**src/rtl/seg_scan_decoder.sv**
```systemverilog
// seg_scan_decoder
//   Recovers the per-digit {en, hex[3:0], dp} words of an 8-digit multiplexed 7-segment display
//   by watching its anode and cathode pins. Each digit is captured once per dwell, after its
//   pins have held still long enough. A digit that is not refreshed for a long time is marked
//   disabled.
// Ports:
//   clock         system clock
//   reset         asynchronous, active-low reset
//   an            anode enables, active-low; bit i selects digit i+1
//   dec_cat       cathodes, active-low; [7:1] = segments a..g, [0] = dp
//   d1..d8        recovered words {en, hex, dp}; d1 belongs to an[0]
//   digit_update  one-cycle pulse on every accepted capture (glyph or blank)
//   digit_idx     index of the last accepted capture
//   frame_done    one-cycle pulse when a capture index does not advance (scan wrapped)
//   seg_err       one-cycle pulse when a settled cathode pattern is not a font glyph
module seg_scan_decoder #(
  parameter int unsigned SETTLE_CYCLES  = 4,
  parameter int unsigned TIMEOUT_CYCLES = 1048576,
  parameter int unsigned TO_W           = 21
) (
  input  logic       clock,
  input  logic       reset,
  input  logic [7:0] an,
  input  logic [7:0] dec_cat,
  output logic [5:0] d1,
  output logic [5:0] d2,
  output logic [5:0] d3,
  output logic [5:0] d4,
  output logic [5:0] d5,
  output logic [5:0] d6,
  output logic [5:0] d7,
  output logic [5:0] d8,
  output logic       digit_update,
  output logic [2:0] digit_idx,
  output logic       frame_done,
  output logic       seg_err
);

  localparam logic [7:0]      SettleMax = 8'(SETTLE_CYCLES);
  // The capture fires on the transition into SETTLE_CYCLES-1.
  localparam logic [7:0]      SettleCap = SettleMax - 8'd2;
  localparam logic [TO_W-1:0] ToOne     = TO_W'(1);
  localparam logic [TO_W-1:0] ToMax     = TO_W'(TIMEOUT_CYCLES);
  localparam logic [TO_W-1:0] ToLast    = ToMax - ToOne;

  // Input stage and stability tracking
  logic [7:0] r_an, r_cat;
  logic [7:0] r_an_prev, r_cat_prev;
  logic [7:0] r_cnt;

  // Output-side state
  logic [7:0][5:0]      r_d;
  logic [7:0][TO_W-1:0] r_to;
  logic                 r_update;
  logic [2:0]           r_idx;
  logic                 r_frame;
  logic                 r_err;
  logic [2:0]           r_prev_idx;

  logic                 w_same;
  logic [3:0]           w_zeros;
  logic [2:0]           w_sel_idx;
  logic                 w_sel_ok;
  logic [7:0]           w_cnt;
  logic                 w_capture;
  logic [6:0]           w_seg;
  logic                 w_hit;
  logic [3:0]           w_hex;
  logic                 w_blank;
  logic                 w_good;
  logic                 w_bad;
  logic [5:0]           w_word;
  logic [7:0][5:0]      w_d;
  logic [7:0][TO_W-1:0] w_to;

  assign w_same = ({r_an, r_cat} == {r_an_prev, r_cat_prev});

  // Digit select: exactly one anode low
  always_comb begin
    w_zeros   = 4'd0;
    w_sel_idx = 3'd0;
    for (int i = 0; i < 8; i++) begin
      if (!r_an[i]) begin
        w_zeros   = w_zeros + 4'd1;
        w_sel_idx = 3'(i);
      end
    end
    w_sel_ok = (w_zeros == 4'd1);
  end

  // Stability counter; held at zero while no single digit is selected
  always_comb begin
    w_cnt = r_cnt;
    if (!w_sel_ok || !w_same) begin
      w_cnt = 8'd0;
    end else if (r_cnt < SettleMax) begin
      w_cnt = r_cnt + 8'd1;
    end
  end

  assign w_capture = w_sel_ok && w_same && (r_cnt == SettleCap);

  // Font decode on active-high segments a..g (bit 6 = a)
  assign w_seg = ~r_cat[7:1];

  always_comb begin
    w_hit = 1'b1;
    w_hex = 4'h0;
    case (w_seg)
      7'b1111110: w_hex = 4'h0;
      7'b0110000: w_hex = 4'h1;
      7'b1101101: w_hex = 4'h2;
      7'b1111001: w_hex = 4'h3;
      7'b0110011: w_hex = 4'h4;
      7'b1011011: w_hex = 4'h5;
      7'b1011111: w_hex = 4'h6;
      7'b1110000: w_hex = 4'h7;
      7'b1111111: w_hex = 4'h8;
      7'b1111011: w_hex = 4'h9;
      7'b1110111: w_hex = 4'hA;
      7'b0011111: w_hex = 4'hB;
      7'b1001110: w_hex = 4'hC;
      7'b0111101: w_hex = 4'hD;
      7'b1001111: w_hex = 4'hE;
      7'b1000111: w_hex = 4'hF;
      default:    w_hit = 1'b0;
    endcase
  end

  assign w_blank = (w_seg == 7'd0);
  assign w_good  = w_capture && (w_hit || w_blank);
  assign w_bad   = w_capture && !w_hit && !w_blank;
  assign w_word  = w_hit ? {1'b1, w_hex, ~r_cat[0]} : {1'b0, 4'h0, ~r_cat[0]};

  // Per-digit timeout and capture; capture is applied last so it wins over a same-cycle timeout
  always_comb begin
    w_d  = r_d;
    w_to = r_to;
    for (int i = 0; i < 8; i++) begin
      if (r_to[i] != ToMax) begin
        w_to[i] = r_to[i] + ToOne;
        if (r_to[i] == ToLast) begin
          w_d[i][5] = 1'b0;
        end
      end
      if (w_good && (w_sel_idx == 3'(i))) begin
        w_d[i]  = w_word;
        w_to[i] = '0;
      end
    end
  end

  always_ff @(posedge clock or negedge reset) begin
    if (!reset) begin
      r_an       <= 8'hFF;
      r_cat      <= 8'hFF;
      r_an_prev  <= 8'hFF;
      r_cat_prev <= 8'hFF;
      r_cnt      <= 8'd0;
      r_d        <= '0;
      r_to       <= '0;
      r_update   <= 1'b0;
      r_idx      <= 3'd0;
      r_frame    <= 1'b0;
      r_err      <= 1'b0;
      r_prev_idx <= 3'd7;
    end else begin
      r_an       <= an;
      r_cat      <= dec_cat;
      r_an_prev  <= r_an;
      r_cat_prev <= r_cat;
      r_cnt      <= w_cnt;
      r_d        <= w_d;
      r_to       <= w_to;
      r_update   <= w_good;
      r_frame    <= w_good && (w_sel_idx <= r_prev_idx);
      r_err      <= w_bad;
      if (w_good) begin
        r_idx      <= w_sel_idx;
        r_prev_idx <= w_sel_idx;
      end
    end
  end

  assign d1           = r_d[0];
  assign d2           = r_d[1];
  assign d3           = r_d[2];
  assign d4           = r_d[3];
  assign d5           = r_d[4];
  assign d6           = r_d[5];
  assign d7           = r_d[6];
  assign d8           = r_d[7];
  assign digit_update = r_update;
  assign digit_idx    = r_idx;
  assign frame_done   = r_frame;
  assign seg_err      = r_err;

endmodule

```
**config.mk**
```make
export PLATFORM = asap7
export DESIGN_NAME = seg_scan_decoder
export DESIGN_NICKNAME = d
export VERILOG_FILES = /design/src/rtl/seg_scan_decoder.sv
export SDC_FILE = /design/constraint.sdc
export NUM_CORES = 1
export LEC_CHECK = 0
export ABC_CLOCK_PERIOD_IN_PS = 665
export BUFFER_PORTS_ARGS = -buffer_cell BUFx2_ASAP7_75t_R
export CORE_ASPECT_RATIO = 1.75
export CORE_MARGIN = 1.5
export CORE_UTILIZATION = 55
export CORNER = WC
export DETAILED_ROUTE_END_ITERATION = 7
export MAX_ROUTING_LAYER = M5
export PLACE_DENSITY = 0.78
export SLEW_MARGIN = 5
export SYNTH_ARGS = -nofsm -noshare
export SYNTH_HDL_FRONTEND = slang
export SYNTH_SLANG_ARGS = --single-unit
```
**constraint.sdc**
```tcl
# times in ps, capacitances in fF
create_clock -name clock -period 665 [get_ports clock]
set_input_delay 0 -clock clock [delete_from_list [all_inputs] [get_ports clock]]
set_output_delay 0 -clock clock [all_outputs]
set_load 2 [all_outputs]
```
# Word-level counts from Yosys, hierarchy flattened
# Cells that the tools add are included.
# classes
addsub,16
order_cmp,2
eq_ne,42
muxes,60
bitwise_logic,2
n_reduce_logical,48
# ops
operator,n
two-way mux 21 bit,16
"adder 21 x 1 -> 21 bit, second input constant",8
"equality test 21 x 20 -> 1 bit, second input constant",8
"!= test 21 bit, second input constant",8
"equality test 7 bit, second input constant",12
case mux 4 bit (15 select lines),1
two-way mux 6 bit,9
nonzero test 2 bit,17
"adder 4 x 1 -> 4 bit, second input constant",7
two-way mux 4 bit,7
"equality test 7 x 6 -> 1 bit, second input constant",3
two-way mux 1 bit,19
two-way mux 3 bit,6
equality test 16 bit,1
two-way mux 8 bit,2
AND reduction 2 bit,8
OR reduction 16 bit,1
logical AND 1 bit,14
"equality test 3 bit, second input constant",4
"adder 8 x 1 -> 8 bit, second input constant",1
"equality test 8 x 2 -> 1 bit, second input constant",1
"< comparator 8 x 3 -> 1 bit, second input constant",1
"equality test 7 x 5 -> 1 bit, second input constant",1
logical NOT 7 bit,1
other kinds (9),14
# totals
regBits,265
input_bits,18
output_inout_bits,54
wordCells,204

# Logic depth before layout (Yosys ltp)
# Gate-level depths: netlist of run 1.
# logic_depth
ltp_word,22
mapped_depth,12
depth_no_buf,7

# Least setup slack after synthesis of run 1
# No wires, ideal clock.
# synth_timing
kind,reg2reg
from,register r_cat[3]
to,"register r_d, in the netlist d1[0]"
setup_time_ps,34.1
t_arrival_ps,610.1
required_ps,630.9
path_slack_ps,20.8
path_stages_with_launch,11
path_buffers,3
synth_period_minus_slack_ps,644.2
path_cell_list,DFFASRHQNx1 -> BUFx2 -> XOR2x2 -> AND5x1 -> OR4x1 -> OR4x1 -> BUFx2 -> OA21x2 -> NAND2x1 -> BUFx2 -> OA21x2
# synth_between
elab_chain_cells,7
elab_cells_between_ends,26
classes_between,eq/ne (17); mux (1); bitwise (1); reduce/logical (7)
# synth_rtl
item,line_no,text
start: declaration,47,"logic [7:0] r_an, r_cat;"
start signal: assignment,169,r_cat <= dec_cat;
NOT 7 bit,104,assign w_seg = ~r_cat[7:1];
equality test 7 bit (tied with other cells),109,case (w_seg)
OR reduction 16 bit (no source line),-,
two-way mux 1 bit,109,
logical OR 1 bit,131,assign w_good = w_capture && (w_hit || w_blank);
logical AND 1 bit *,131,
logical AND 1 bit *,146,if (w_good && (w_sel_idx == 3'(i))) begin
end signal: assignment,173,r_d <= w_d;
end: declaration,52,logic [7:0][5:0] r_d;
# Every way passes the cells marked *; elsewhere a longest branch is shown, timed or not.
# A chain may end at the register's enable or synchronous reset.

# Worst setup path after layout of run 1
# layout_timing
from,register r_an[0]
to,register r_to[26] in the netlist's numbering
# layout_between
elab_chain_cells,21
elab_cells_between_ends,23
classes_between,add/sub (7); eq/ne (2); mux (9); reduce/logical (5)
# layout_rtl
item,line_no,text
start: declaration,47,
start signal: assignment,168,r_an <= an;
two-way mux 1 bit,83,if (!r_an[i]) begin
adder 4 x 1 -> 4 bit,84,w_zeros = w_zeros + 4'd1;
two-way mux 4 bit,83,
adder 4 x 1 -> 4 bit,84,
two-way mux 4 bit,83,
adder 4 x 1 -> 4 bit,84,
two-way mux 4 bit,83,
adder 4 x 1 -> 4 bit,84,
(+4 left out),-,
two-way mux 4 bit,83,
adder 4 x 1 -> 4 bit,84,
two-way mux 4 bit,83,
equality test 4 x 1 -> 1 bit,88,w_sel_ok = (w_zeros == 4'd1);
logical AND 1 bit * (2 in series),101,assign w_capture = w_sel_ok && w_same && (r_cnt == SettleCap);
logical AND 1 bit *,131,
logical AND 1 bit *,146,
two-way mux 21 bit / nonzero test 2 bit (equally long branches),-,
end signal: assignment,174,r_to <= w_to;
end: declaration,53,logic [7:0][TO_W-1:0] r_to;
# Marks and branches as above.

==> flow_summary.ini, run 1 <==
[global_routing]
global_route.usage.total_pct = 12.1
top_usage_layer = M3
grtUsagem4_pct = 1.73
maximum_number_of_pins_on_one_net_before_global_route_repair = 82
grtUsagem2_pct = 20.5
grt_pass1_wl_um = 5860
grtUsagem3_pct = 20.6
via_count_of_the_first_global_routing_pass = 11900
overflow = 0

[clock_tree]
root_buffer = BUFx8_ASAP7_75t_R
tritoncts = done
clock_tree.htree_level_count = 1
clkSinkCount = 265
clkSlewWorstSetupHoldPaths_ps = 24
clk_path_buf_depth = 3
cts_setup_buffers = 0
cts_buffers = 15
clock_latency_ps = 118

[outcome]
failed_checks = hold timing
run_status = finished, violations left

[power]
clkPwrFrac_pct = 47.2
switching_share_pct = 29.4
p_comb_share_pct = 8.3
ir_drop_uv = 1680
power.switching_uw = 150
power_report.internal_total_uw = 358
leakage_uw = 2.44
power_per_cell_area_nw_per_um2 = 2300
p_seq_share_pct = 44.5

[detailed_routing]
wl_m4_um = 346
post_drt_via_cell_ratio = 7.00
detail_route.wl_per_cell_um = 2.00
antenna_violating_nets_post_route = 0
drt_first_iter_violations = 302
drt_first_pass_iters = 4
drt-total-wl_um = 3600
wl_m2_um = 1190
drc = 0
vias = 12600
wl_m3_um = 1970

[flow_run]
max_cap_viols = 0

[sta]
max_slew.worst_pin.slew_ps = 253
finalCriticalPeriod_ps = 650
final-setup-viol-count = 0
timing.setup.tns_ps = 0
grt_setup_unrepaired = false
final_min_period_over_clock_period_pct = 97.7
max_clock_freq_ghz = 1.54
clock_skew_ps = 11.6
hold_viol = 2
hold_ws_ps = -3.77
relSlewSlack_pct = 21.0
worst_case_setup_margin_in_the_final_layout_ps = 15.0
final-max-slew-violation-count = 0

[synthesis]
netlist-cell-type-count = 33
synth_seq_area_share_pct = 53.1
syn-instance-count = 1177
ys.warnings.count = 1
netlist_area_before_placement_um2 = 189
synthesis.area_per_instance_um2 = 0.161
synth_register_bits = 265

[finish]
post_route_cells_drive_above_1_share_pct = 29.2
area.growth.synth_to_final_pct = 17.7
design.final.nets = 1633
final-instance-count-excl-fill = 1799
n_antenna_cell = 0

[critical_path]
worstPathArrival_ps = 731
cp_data_required_time_ps = 746
setup.worst_path.start_class = flip-flop
crit_path_end_kind = flip-flop
timing.critical_path.fanout_max = 22
r2r_cells = 8
timing.setup.critical_path_class = flip-flop to flip-flop

[hold_path]
min_path_type = input port to async pin

[floorplanning]
core_area_um2 = 340
fp.dieH_um = 27.5
core.rowCount = 90
initial_utilization_pct = 55.6
die_area_um2 = 468
die_width_um = 17.0
design.portCount = 72

[placed_design]
dp.final_hpwl_um = 2540
port_buffers = 71
placed_instance_count = 1694
globalplace.congestion = 0.644
dpl_worst_slack_ps = 22.4
-- cell usage after synthesis --
cell type / number / area, µm²
INVx1_ASAP7_75t_R: 93 / 4.07
AO32x1_ASAP7_75t_R: 2 / 0.233
OA21x2_ASAP7_75t_R: 55 / 5.61
AO22x1_ASAP7_75t_R: 5 / 0.656
OR4x1_ASAP7_75t_R: 39 / 3.98
BUFx2_ASAP7_75t_R: 31 / 2.26
OA211x2_ASAP7_75t_R: 1 / 0.117
XNOR2x2_ASAP7_75t_R: 12 / 1.92
NAND2x1_ASAP7_75t_R: 84 / 7.35
OA22x2_ASAP7_75t_R: 1 / 0.146
AOI21x1_ASAP7_75t_R: 11 / 1.28
OR2x2_ASAP7_75t_R: 27 / 2.36
OR3x1_ASAP7_75t_R: 64 / 5.60
XOR2x2_ASAP7_75t_R: 73 / 11.7
MAJx2_ASAP7_75t_R: 1 / 0.131
DFFASRHQNx1_ASAP7_75t_R: 265 / 100
AOI22x1_ASAP7_75t_R: 1 / 0.146
BUFx3_ASAP7_75t_R: 10 / 0.875
NAND3x1_ASAP7_75t_R: 1 / 0.160
NOR3x1_ASAP7_75t_R: 1 / 0.160
AND3x1_ASAP7_75t_R: 115 / 10.1
OAI21x1_ASAP7_75t_R: 57 / 6.65
OAI22x1_ASAP7_75t_R: 1 / 0.146
AO31x2_ASAP7_75t_R: 2 / 0.467
AO211x2_ASAP7_75t_R: 4 / 0.933
AND2x2_ASAP7_75t_R: 73 / 6.39
NOR2x1_ASAP7_75t_R: 18 / 1.57
AND5x1_ASAP7_75t_R: 24 / 2.80
AO21x1_ASAP7_75t_R: 35 / 3.06
OR5x1_ASAP7_75t_R: 25 / 2.92
AND4x1_ASAP7_75t_R: 41 / 4.18
TIEHIx1_ASAP7_75t_R: 1 / 0.0437
BUFx6f_ASAP7_75t_R: 4 / 0.583
-- layout by cell type (no fill, tap or decap), types with 27 or more instances in the layout --
| master | netlist | routed |
|---|---|---|
| AND2x2_ASAP7_75t_R | 73 | 73 |
| AND3x1_ASAP7_75t_R | 115 | 115 |
| DFFASRHQNx1_ASAP7_75t_R | 265 | 265 |
| OR2x2_ASAP7_75t_R | 27 | 27 |
| OA21x2_ASAP7_75t_R | 55 | 55 |
| TIEHIx1_ASAP7_75t_R | 1 | 265 |
| NAND2x1_ASAP7_75t_R | 84 | 83 |
| XOR2x2_ASAP7_75t_R | 73 | 73 |
| BUFx2_ASAP7_75t_R | 31 | 193 |
| OR4x1_ASAP7_75t_R | 39 | 39 |
| AO21x1_ASAP7_75t_R | 35 | 35 |
| OR3x1_ASAP7_75t_R | 64 | 64 |
| AND4x1_ASAP7_75t_R | 41 | 41 |
| OAI21x1_ASAP7_75t_R | 57 | 57 |
| INVx1_ASAP7_75t_R | 93 | 93 |
-- layer usage --
layer / vias to the layer above / part of all wire, %
M7: - / 0
M6: 0 / 0
M5: 0 / 2.5
M4: 59 / 9.6
M3: 773 / 55
M2: 7079 / 33
M1: 4688 / -
-- metrics by stage --
step | power, µW | area [µm²] | util [%]
final | 511 | 223 | 65.5
after global routing | 525 | 223 | 65.5
after CTS | 512 | 223 | 65.5
after detailed placement | 267 | 211 | 62.1
after global placement | 267 | 211 | 62.1
after floorplan | 256 | 201 | -
-- sequential cells by signal (all words and copies together) (netlist names) --
signal	flops
d2	6
r_to	168
d4	6
digit_idx	3
d7	6
r_cat	8
d5	6
d1	6
r_prev_idx	3
r_an_prev	8
d6	6
r_cnt	8
r_cat_prev	8
d8	6
frame_done	1
d3	6
digit_update	1
seg_err	1
r_an	8
-- power groups by stage --
| stage | Combinational (µW) | Clock (µW) | Sequential (µW) |
|---|---|---|---|
| 6_report | 42.5 | 241 | 227 |
| 4_1_cts | 41.5 | 243 | 227 |
| 5_1_grt | 45.2 | 253 | 227 |
| 3_5_place_dp | 34.9 | 0 | 233 |
| 2_1_floorplan | 24.3 | 0 | 231 |
| 3_3_place_gp | 34.7 | 0 | 232 |
-- kinds of logic (layout without fill, tap and decap cells) --
logic type      count (synthesis)  after routing  synth area share (%)
compound gates                175            175                  10.3
simple gates                  512            512                  25.1
other cells                     1            265                0.0231
flops                         265            265                  53.1
fa+ha+maj                       1              1                0.0694
xor+xnor                       85             85                  7.21
buf+inv                       138            316                  4.12
-- area by class of cell --
type / instances / area [µm²]
Fill cell: 1649 / 117
Sequential cell: 265 / 100
Multi-Input combinational cell: 773 / 80.8
Timing Repair Buffer: 202 / 15.3
Tie cell: 265 / 11.6
Tap cell: 180 / 5.25
Clock buffer: 18 / 4.80
Inverter: 93 / 4.07
Clock inverter: 3 / 0.306
-- path summary, 6_finish.rpt --
kind | start | slack, ps | endpoint
hold / removal | reset | -4 | r_to[112]$_DFFE_PN0P_
min in group clock | dec_cat[4] | 12 | r_cat[4]$_DFF_PN1_
setup reg to reg | r_an[0]$_DFF_PN1_ | 15 | r_to[26]$_DFFE_PN0P_
max in group asynchronous | reset | 507 | r_an[3]$_DFF_PN1_
hold reg to reg | r_prev_idx[2]$_DFFE_PN1P_ | 84 | r_prev_idx[2]$_DFFE_PN1P_
setup / recovery | r_an[0]$_DFF_PN1_ | 15 | r_to[26]$_DFFE_PN0P_
-- worst max-delay path, stage by stage, from the launching register on --
cell and delay (ps):
DFFASRHQNx1_ASAP7_75t_R 125, XNOR2x2_ASAP7_75t_R 75, XNOR2x2_ASAP7_75t_R 52, OR4x1_ASAP7_75t_R 49, AND3x1_ASAP7_75t_R 59, NOR2x1_ASAP7_75t_R 68, NAND2x1_ASAP7_75t_R 78, BUFx6f_ASAP7_75t_R 56
AND3x1_ASAP7_75t_R 42
-- timing repair --
action                                  4_1_cts  5_1_grt
endpoints found under the setup margin        0       11
hold buffers                                 84        0
endpoints found under the hold margin        92        0
Note: power is estimated with default switching activity, not from simulation.
==> run 2, diff against run 1 <==
--- a/config.mk
+++ b/config.mk
@@ -7,6 +7,7 @@
 export LEC_CHECK = 0
 export ABC_CLOCK_PERIOD_IN_PS = 665
 export BUFFER_PORTS_ARGS = -buffer_cell BUFx2_ASAP7_75t_R
+export CAP_MARGIN = 20
 export CORE_ASPECT_RATIO = 1.75
 export CORE_MARGIN = 1.5
 export CORE_UTILIZATION = 55
@@ -14,6 +15,7 @@
 export DETAILED_ROUTE_END_ITERATION = 7
 export MAX_ROUTING_LAYER = M5
 export PLACE_DENSITY = 0.78
+export RECOVER_POWER = 100
 export SLEW_MARGIN = 5
 export SYNTH_ARGS = -nofsm -noshare
 export SYNTH_HDL_FRONTEND = slang
==> run 2 against run 1 <==
Compared with the run above:
- the run ends with slew limit unresolved
- global-route usage is the same
- largest power group unchanged
- wire length up 0.19%
- critical path type unchanged
- critical path depth stayed put
- via count up 0.27%
- register-to-register slack about the same
- first-iteration DRC count is 14% lower
- clock power barely moved
- setup slack lost 0.93 ps
- clock-buffer cell count unchanged
==> flow_summary.ini, run 2 (synthesized netlist as in run 1, its figures left out) <==
[critical_path]
worst_path_max_delay_cell = DFFASRHQNx1_ASAP7_75t_R
critical_path.max_stage_delay_ps = 126
timing.critical_path.fanout_max = 22
critical_path.reg2reg.endpoint = r_to[33]$_DFFE_PN0P_
worstPathArrival_ps = 733
timing.setup.critical_path_class = flip-flop to flip-flop
setup.worst_path.start_class = flip-flop
r2r_cells = 8
regToRegSetupSlack_ps = 14
r2r_start = r_an[0]$_DFF_PN1_
cp_data_required_time_ps = 747
cp.buffers_inverters = 1
critical-path-top-delay-family = simple AND/OR/NAND/NOR gates
crit_path_end_kind = flip-flop
timing.critical_path.cells = XNOR2x2 > XNOR2x2 > OR4x1 > AND3x1 > NOR2x1 > NAND2x1 > BUFx6f > AND3x1

[global_routing]
grt_pass1_wl_um = 5860
global_route.usage.total_pct = 12.1
maximum_number_of_pins_on_one_net_before_global_route_repair = 82
via_count_of_the_first_global_routing_pass = 11900
overflow = 0

[clock_tree]
tritoncts = done
clock_tree.htree_level_count = 1
clock_latency_ps = 118
cts_buffers = 15
clkSinkCount = 265
clk_path_buf_depth = 3
cts_setup_buffers = 0
clkSlewWorstSetupHoldPaths_ps = 25
root_buffer = BUFx8_ASAP7_75t_R

[sta]
grt_setup_unrepaired = false
worst_case_setup_margin_in_the_final_layout_ps = 14.1
final-max-slew-violation-count = 159
max_clock_freq_ghz = 1.54
relSlewSlack_pct = -79.1
final-setup-viol-count = 0
finalCriticalPeriod_ps = 651
final_min_period_over_clock_period_pct = 97.9
timing.setup.tns_ps = 0
hold_ws_ps = 10.9
hold_viol = 0
max_slew.worst_pin.slew_ps = 573
clock_skew_ps = 11.9

[hold_path]
min_to = r_cat[4]$_DFF_PN1_
min_path_type = input port to flip-flop
hp-start = dec_cat[4]
worstHoldPathCells = 6

[detailed_routing]
detail_route.wl_per_cell_um = 2.00
wl_m3_um = 1980
drt_first_pass_iters = 4
drc = 0
antenna_violating_nets_post_route = 0
wl_m4_um = 349
wl_m2_um = 1180
drt-total-wl_um = 3600
vias = 12600
drt_first_iter_violations = 259
post_drt_via_cell_ratio = 7.02

[floorplanning]
die_width_um = 17.0
core.rowCount = 90
initial_utilization_pct = 55.6
design.portCount = 72
fp.dieH_um = 27.5
core_area_um2 = 340
die_area_um2 = 468

[placed_design]
port_buffers = 71
dpl_worst_slack_ps = 22.4
placed_instance_count = 1694
globalplace.congestion = 0.644
dp.final_hpwl_um = 2540

[finish]
multiInputGateArea_um2 = 80.8
n_antenna_cell = 0
most_frequent_cells_in_the_layout = 265 x DFFASRHQNx1_ASAP7_75t_R, 265 x TIEHIx1_ASAP7_75t_R, 199 x BUFx2_ASAP7_75t_R
layout.filler_cells = 1657
final-instance-count-excl-fill = 1799
regMostFlops = r_to
post_route_cells_drive_above_1_share_pct = 29.2
area.growth.synth_to_final_pct = 17.6
number_of_flip_flops_in_the_largest_register = 168
register_area_um2 = 100
design.final.nets = 1633
finalCoreUtilization_pct = 65.4

[power]
leakage_uw = 2.43
power_per_cell_area_nw_per_um2 = 2300
ir_drop_uv = 1670

[outcome]
run_status = finished, violations left
failed_checks = slew limit

[flow_run]
max_cap_viols = 0
run 2: power breakdown:
group | internal (µW) | switching, µW | leakage, µW
combinational | 13.4 | 26.8 | 1.79
sequential | 225 | 2.45 | 0.530
clock | 120 | 121 | 0.108
total | 358 | 150 | 2.43
run 2: cell type report:
type                       instances  area share (%)
inverter                          93            1.83
clock inverter                     3           0.138
timing repair buffer             202            6.73
tap                              180            2.36
multi-input combinational        773            36.4
tie                              265            5.22
clock buffer                      18            2.16
sequential                       265            45.2
run 2: through the flow:
step / total power (µW) / cell area, µm²
after floorplan: 256 / 201
after global placement: 267 / 211
after detailed placement: 267 / 211
after CTS: 512 / 223
after global routing: 525 / 222
final: 511 / 222
run 2: worst max path at each step:
stage,to,slack (ps),startpoint,depth (start not counted)
floorplan,d1[0]$_DFFE_PN0P_,21,r_cat[3]$_DFF_PN1_,10
global placement,r_to[88]$_DFFE_PN0P_,30,r_an[0]$_DFF_PN1_,8
detailed placement,r_to[88]$_DFFE_PN0P_,22,r_an[0]$_DFF_PN1_,8
CTS,r_to[88]$_DFFE_PN0P_,22,r_an[0]$_DFF_PN1_,8
global route,r_to[29]$_DFFE_PN0P_,0.2,r_an[0]$_DFF_PN1_,8
finish,r_to[33]$_DFFE_PN0P_,14,r_an[0]$_DFF_PN1_,8
run 2: worst min-delay path, delay by kind of cell:
family / cells / cell delay (ps)
buffers and inverters: 6 / 154
run 2: routing by layer:
metal	part of all wire [%]	GRT usage, %
M7	0	-
M6	0	-
M5	2.7	1.96
M4	9.7	1.73
M3	55	20.6
M2	33	20.5
run 2: timing repair:
item | 4_1_cts | 5_1_grt
endpoints found under the setup margin | 0 | 11
hold buffers | 84 | 0
endpoints found under the hold margin | 92 | 0
==> run 3, diff against run 2 <==
--- a/config.mk
+++ b/config.mk
@@ -5,16 +5,16 @@
 export SDC_FILE = /design/constraint.sdc
 export NUM_CORES = 1
 export LEC_CHECK = 0
-export ABC_CLOCK_PERIOD_IN_PS = 665
+export ABC_CLOCK_PERIOD_IN_PS = 770
 export BUFFER_PORTS_ARGS = -buffer_cell BUFx2_ASAP7_75t_R
 export CAP_MARGIN = 20
-export CORE_ASPECT_RATIO = 1.75
+export CORE_ASPECT_RATIO = 0.75
 export CORE_MARGIN = 1.5
 export CORE_UTILIZATION = 55
 export CORNER = WC
 export DETAILED_ROUTE_END_ITERATION = 7
 export MAX_ROUTING_LAYER = M5
-export PLACE_DENSITY = 0.78
+export PLACE_DENSITY = 0.75
 export RECOVER_POWER = 100
 export SLEW_MARGIN = 5
 export SYNTH_ARGS = -nofsm -noshare
==> constraint.sdc (replaced) <==
# times in ps, capacitances in fF
create_clock -name clock -period 770 [get_ports clock]
set_input_delay 0 -clock clock [delete_from_list [all_inputs] [get_ports clock]]
set_output_delay 0 -clock clock [all_outputs]
set_load 2 [all_outputs]
==> run 3 against run 2 <==
Compared with the run above:
- register-to-register slack improved by 30 ps
- wire length fell by 1.5%
- the run still ends with slew limit unresolved
- core utilization fell by 0.93 points
- critical path type unchanged
- hold slack got worse by 0.074 ps
- global-route usage fell by 0.17 points
- die area fell by 0.69%
- final area fell by 1.2%
==> flow_summary.ini, run 3 (synthesized netlist as in run 1, its figures left out) <==
[outcome]
run_status = finished, violations left
failed_checks = slew limit

[clock_tree]
cts_setup_buffers = 0
cts_buffers = 16
clkSlewWorstSetupHoldPaths_ps = 25
clock_tree.htree_level_count = 1
tritoncts = done
clock_latency_ps = 121
hold_buffers = 84
clk_path_buf_depth = 3
clkSinkCount = 265
root_buffer = BUFx8_ASAP7_75t_R

[floorplanning]
die_width_um = 24.4
fp.dieH_um = 19.1
die_area_um2 = 465
initial_utilization_pct = 55.5
design.portCount = 72
core_area_um2 = 341
core.rowCount = 59

[global_routing]
grtUsagem3_pct = 18.1
grt_pass1_wl_um = 5700
overflow = 0
maximum_number_of_pins_on_one_net_before_global_route_repair = 82
grtUsagem4_pct = 1.86
top_usage_layer = M2
grtUsagem2_pct = 23.8
via_count_of_the_first_global_routing_pass = 11200
global_route.usage.total_pct = 11.9

[detailed_routing]
vias = 12600
drc = 0
drt-total-wl_um = 3550
detail_route.wl_per_cell_um = 2.07
drt_first_iter_violations = 354
post_drt_via_cell_ratio = 7.36
antenna_violating_nets_post_route = 0
drt_first_pass_iters = 4

[power]
power.switching_uw = 134
clkPwrFrac_pct = 51.3
switching_share_pct = 28.0
ir_drop_uv = 1560
power_per_cell_area_nw_per_um2 = 2180
p_total_uw = 478
power_report.internal_total_uw = 342
p_seq_share_pct = 41.3
leakage_uw = 2.41
p_comb_share_pct = 7.5

[critical_path]
timing.critical_path.cells = XOR2x2 > OR4x1 > OR5x1 > OR4x1 > OR2x2 > OR5x1 > BUFx2 > AND2x2
crit_path_end_kind = flip-flop
worstPathArrival_ps = 830
cp_data_required_time_ps = 874
setup.worst_path.start_class = flip-flop
timing.critical_path.fanout_max = 26
cp.buffers_inverters = 1
worst_path_max_delay_cell = DFFASRHQNx1_ASAP7_75t_R
timing.setup.critical_path_class = flip-flop to flip-flop
critical-path-top-delay-family = simple AND/OR/NAND/NOR gates
critical_path.max_stage_delay_ps = 133

[placed_design]
dpl_worst_slack_ps = 85.1
postPlaceCellArea_um2 = 207
port_buffers = 71
dp.final_hpwl_um = 2410
globalplace.congestion = 0.619

[hold_path]
min_path_type = input port to flip-flop

[finish]
layout.filler_cells = 1673
most_frequent_cells_in_the_layout = 265 x DFFASRHQNx1_ASAP7_75t_R, 265 x TIEHIx1_ASAP7_75t_R, 172 x BUFx2_ASAP7_75t_R
n_antenna_cell = 0
post_route_cells_drive_above_1_share_pct = 28.1
register_area_um2 = 100
regMostFlops = r_to
number_of_flip_flops_in_the_largest_register = 168
fin_area_um2 = 220
area.growth.synth_to_final_pct = 16.2
design.final.nets = 1605
multiInputGateArea_um2 = 80.7

[sta]
clock_skew_ps = 12.8
worst_case_setup_margin_in_the_final_layout_ps = 43.6
final-max-slew-violation-count = 231
relSlewSlack_pct = -78.4
max_slew.worst_pin.slew_ps = 571
grt_setup_unrepaired = false
final_min_period_over_clock_period_pct = 94.3
hold_viol = 0
final-setup-viol-count = 0
max_clock_freq_ghz = 1.38
timing.setup.tns_ps = 0
finalCriticalPeriod_ps = 726

[flow_run]
max_cap_viols = 0
run 3: cell types whose count changed in the layout (fill, tap and decap cells not counted), sizes merged:
cell,delta
BUF,-23
run 3: routing by layer:
metal / vias to the layer above / routed length [µm]
M6: 0 / 0
M3: 749 / 1750
M4: 73 / 375
M7: - / 0
M5: 0 / 56
M2: 7159 / 1370
M1: 4637 / -
run 3: layout make-up:
type / instances / share of cell area, %
inverters: 93 / 1.85
multi-input cells: 773 / 36.8
flip-flops and latches: 265 / 45.8
clock inverters: 3 / 0.126
repair buffers: 173 / 5.75
clock buffers: 24 / 2.90
tie cells: 265 / 5.28
well taps: 118 / 1.57
run 3: power by group through the flow:
stage / Sequential (µW) / Clock [µW] / Combinational (µW)
4_1_cts: 197 / 247 / 35.2
2_1_floorplan: 200 / 0 / 21.2
6_report: 197 / 245 / 35.7
3_3_place_gp: 201 / 0 / 29.4
3_5_place_dp: 201 / 0 / 29.5
5_1_grt: 197 / 257 / 38.0
run 3: worst min-delay path, stage by stage:
cell,delay [ps]
BUFx2_ASAP7_75t_R,23
BUFx2_ASAP7_75t_R,27
BUFx2_ASAP7_75t_R,27
BUFx2_ASAP7_75t_R,27
BUFx2_ASAP7_75t_R,26
BUFx2_ASAP7_75t_R,27
run 3: worst paths after layout:
path,cells after the start,startpoint,to,slack [ps]
min in group asynchronous,5,reset,d8[0]$_DFFE_PN0P_,35
max in group asynchronous,5,reset,r_an_prev[7]$_DFF_PN1_,399
min,6,an[7],r_an[7]$_DFF_PN1_,11
max reg2reg,8,r_an[7]$_DFF_PN1_,r_to[43]$_DFFE_PN0P_,44
min reg2reg,1,r_prev_idx[2]$_DFFE_PN1P_,r_prev_idx[2]$_DFFE_PN1P_,85
max,8,r_an[7]$_DFF_PN1_,r_to[43]$_DFFE_PN0P_,44
run 3: stage by stage:
step / cells / utilization [%] / hold slack [ps]
floorplan: 1441 / - / -42.8
global placement: 1603 / 60.8 / 6.72
detailed placement: 1603 / 60.8 / 6.93
CTS: 1714 / 64.6 / 6.54
global route: 1714 / 64.5 / 8.31
finish: 1714 / 64.5 / 10.8
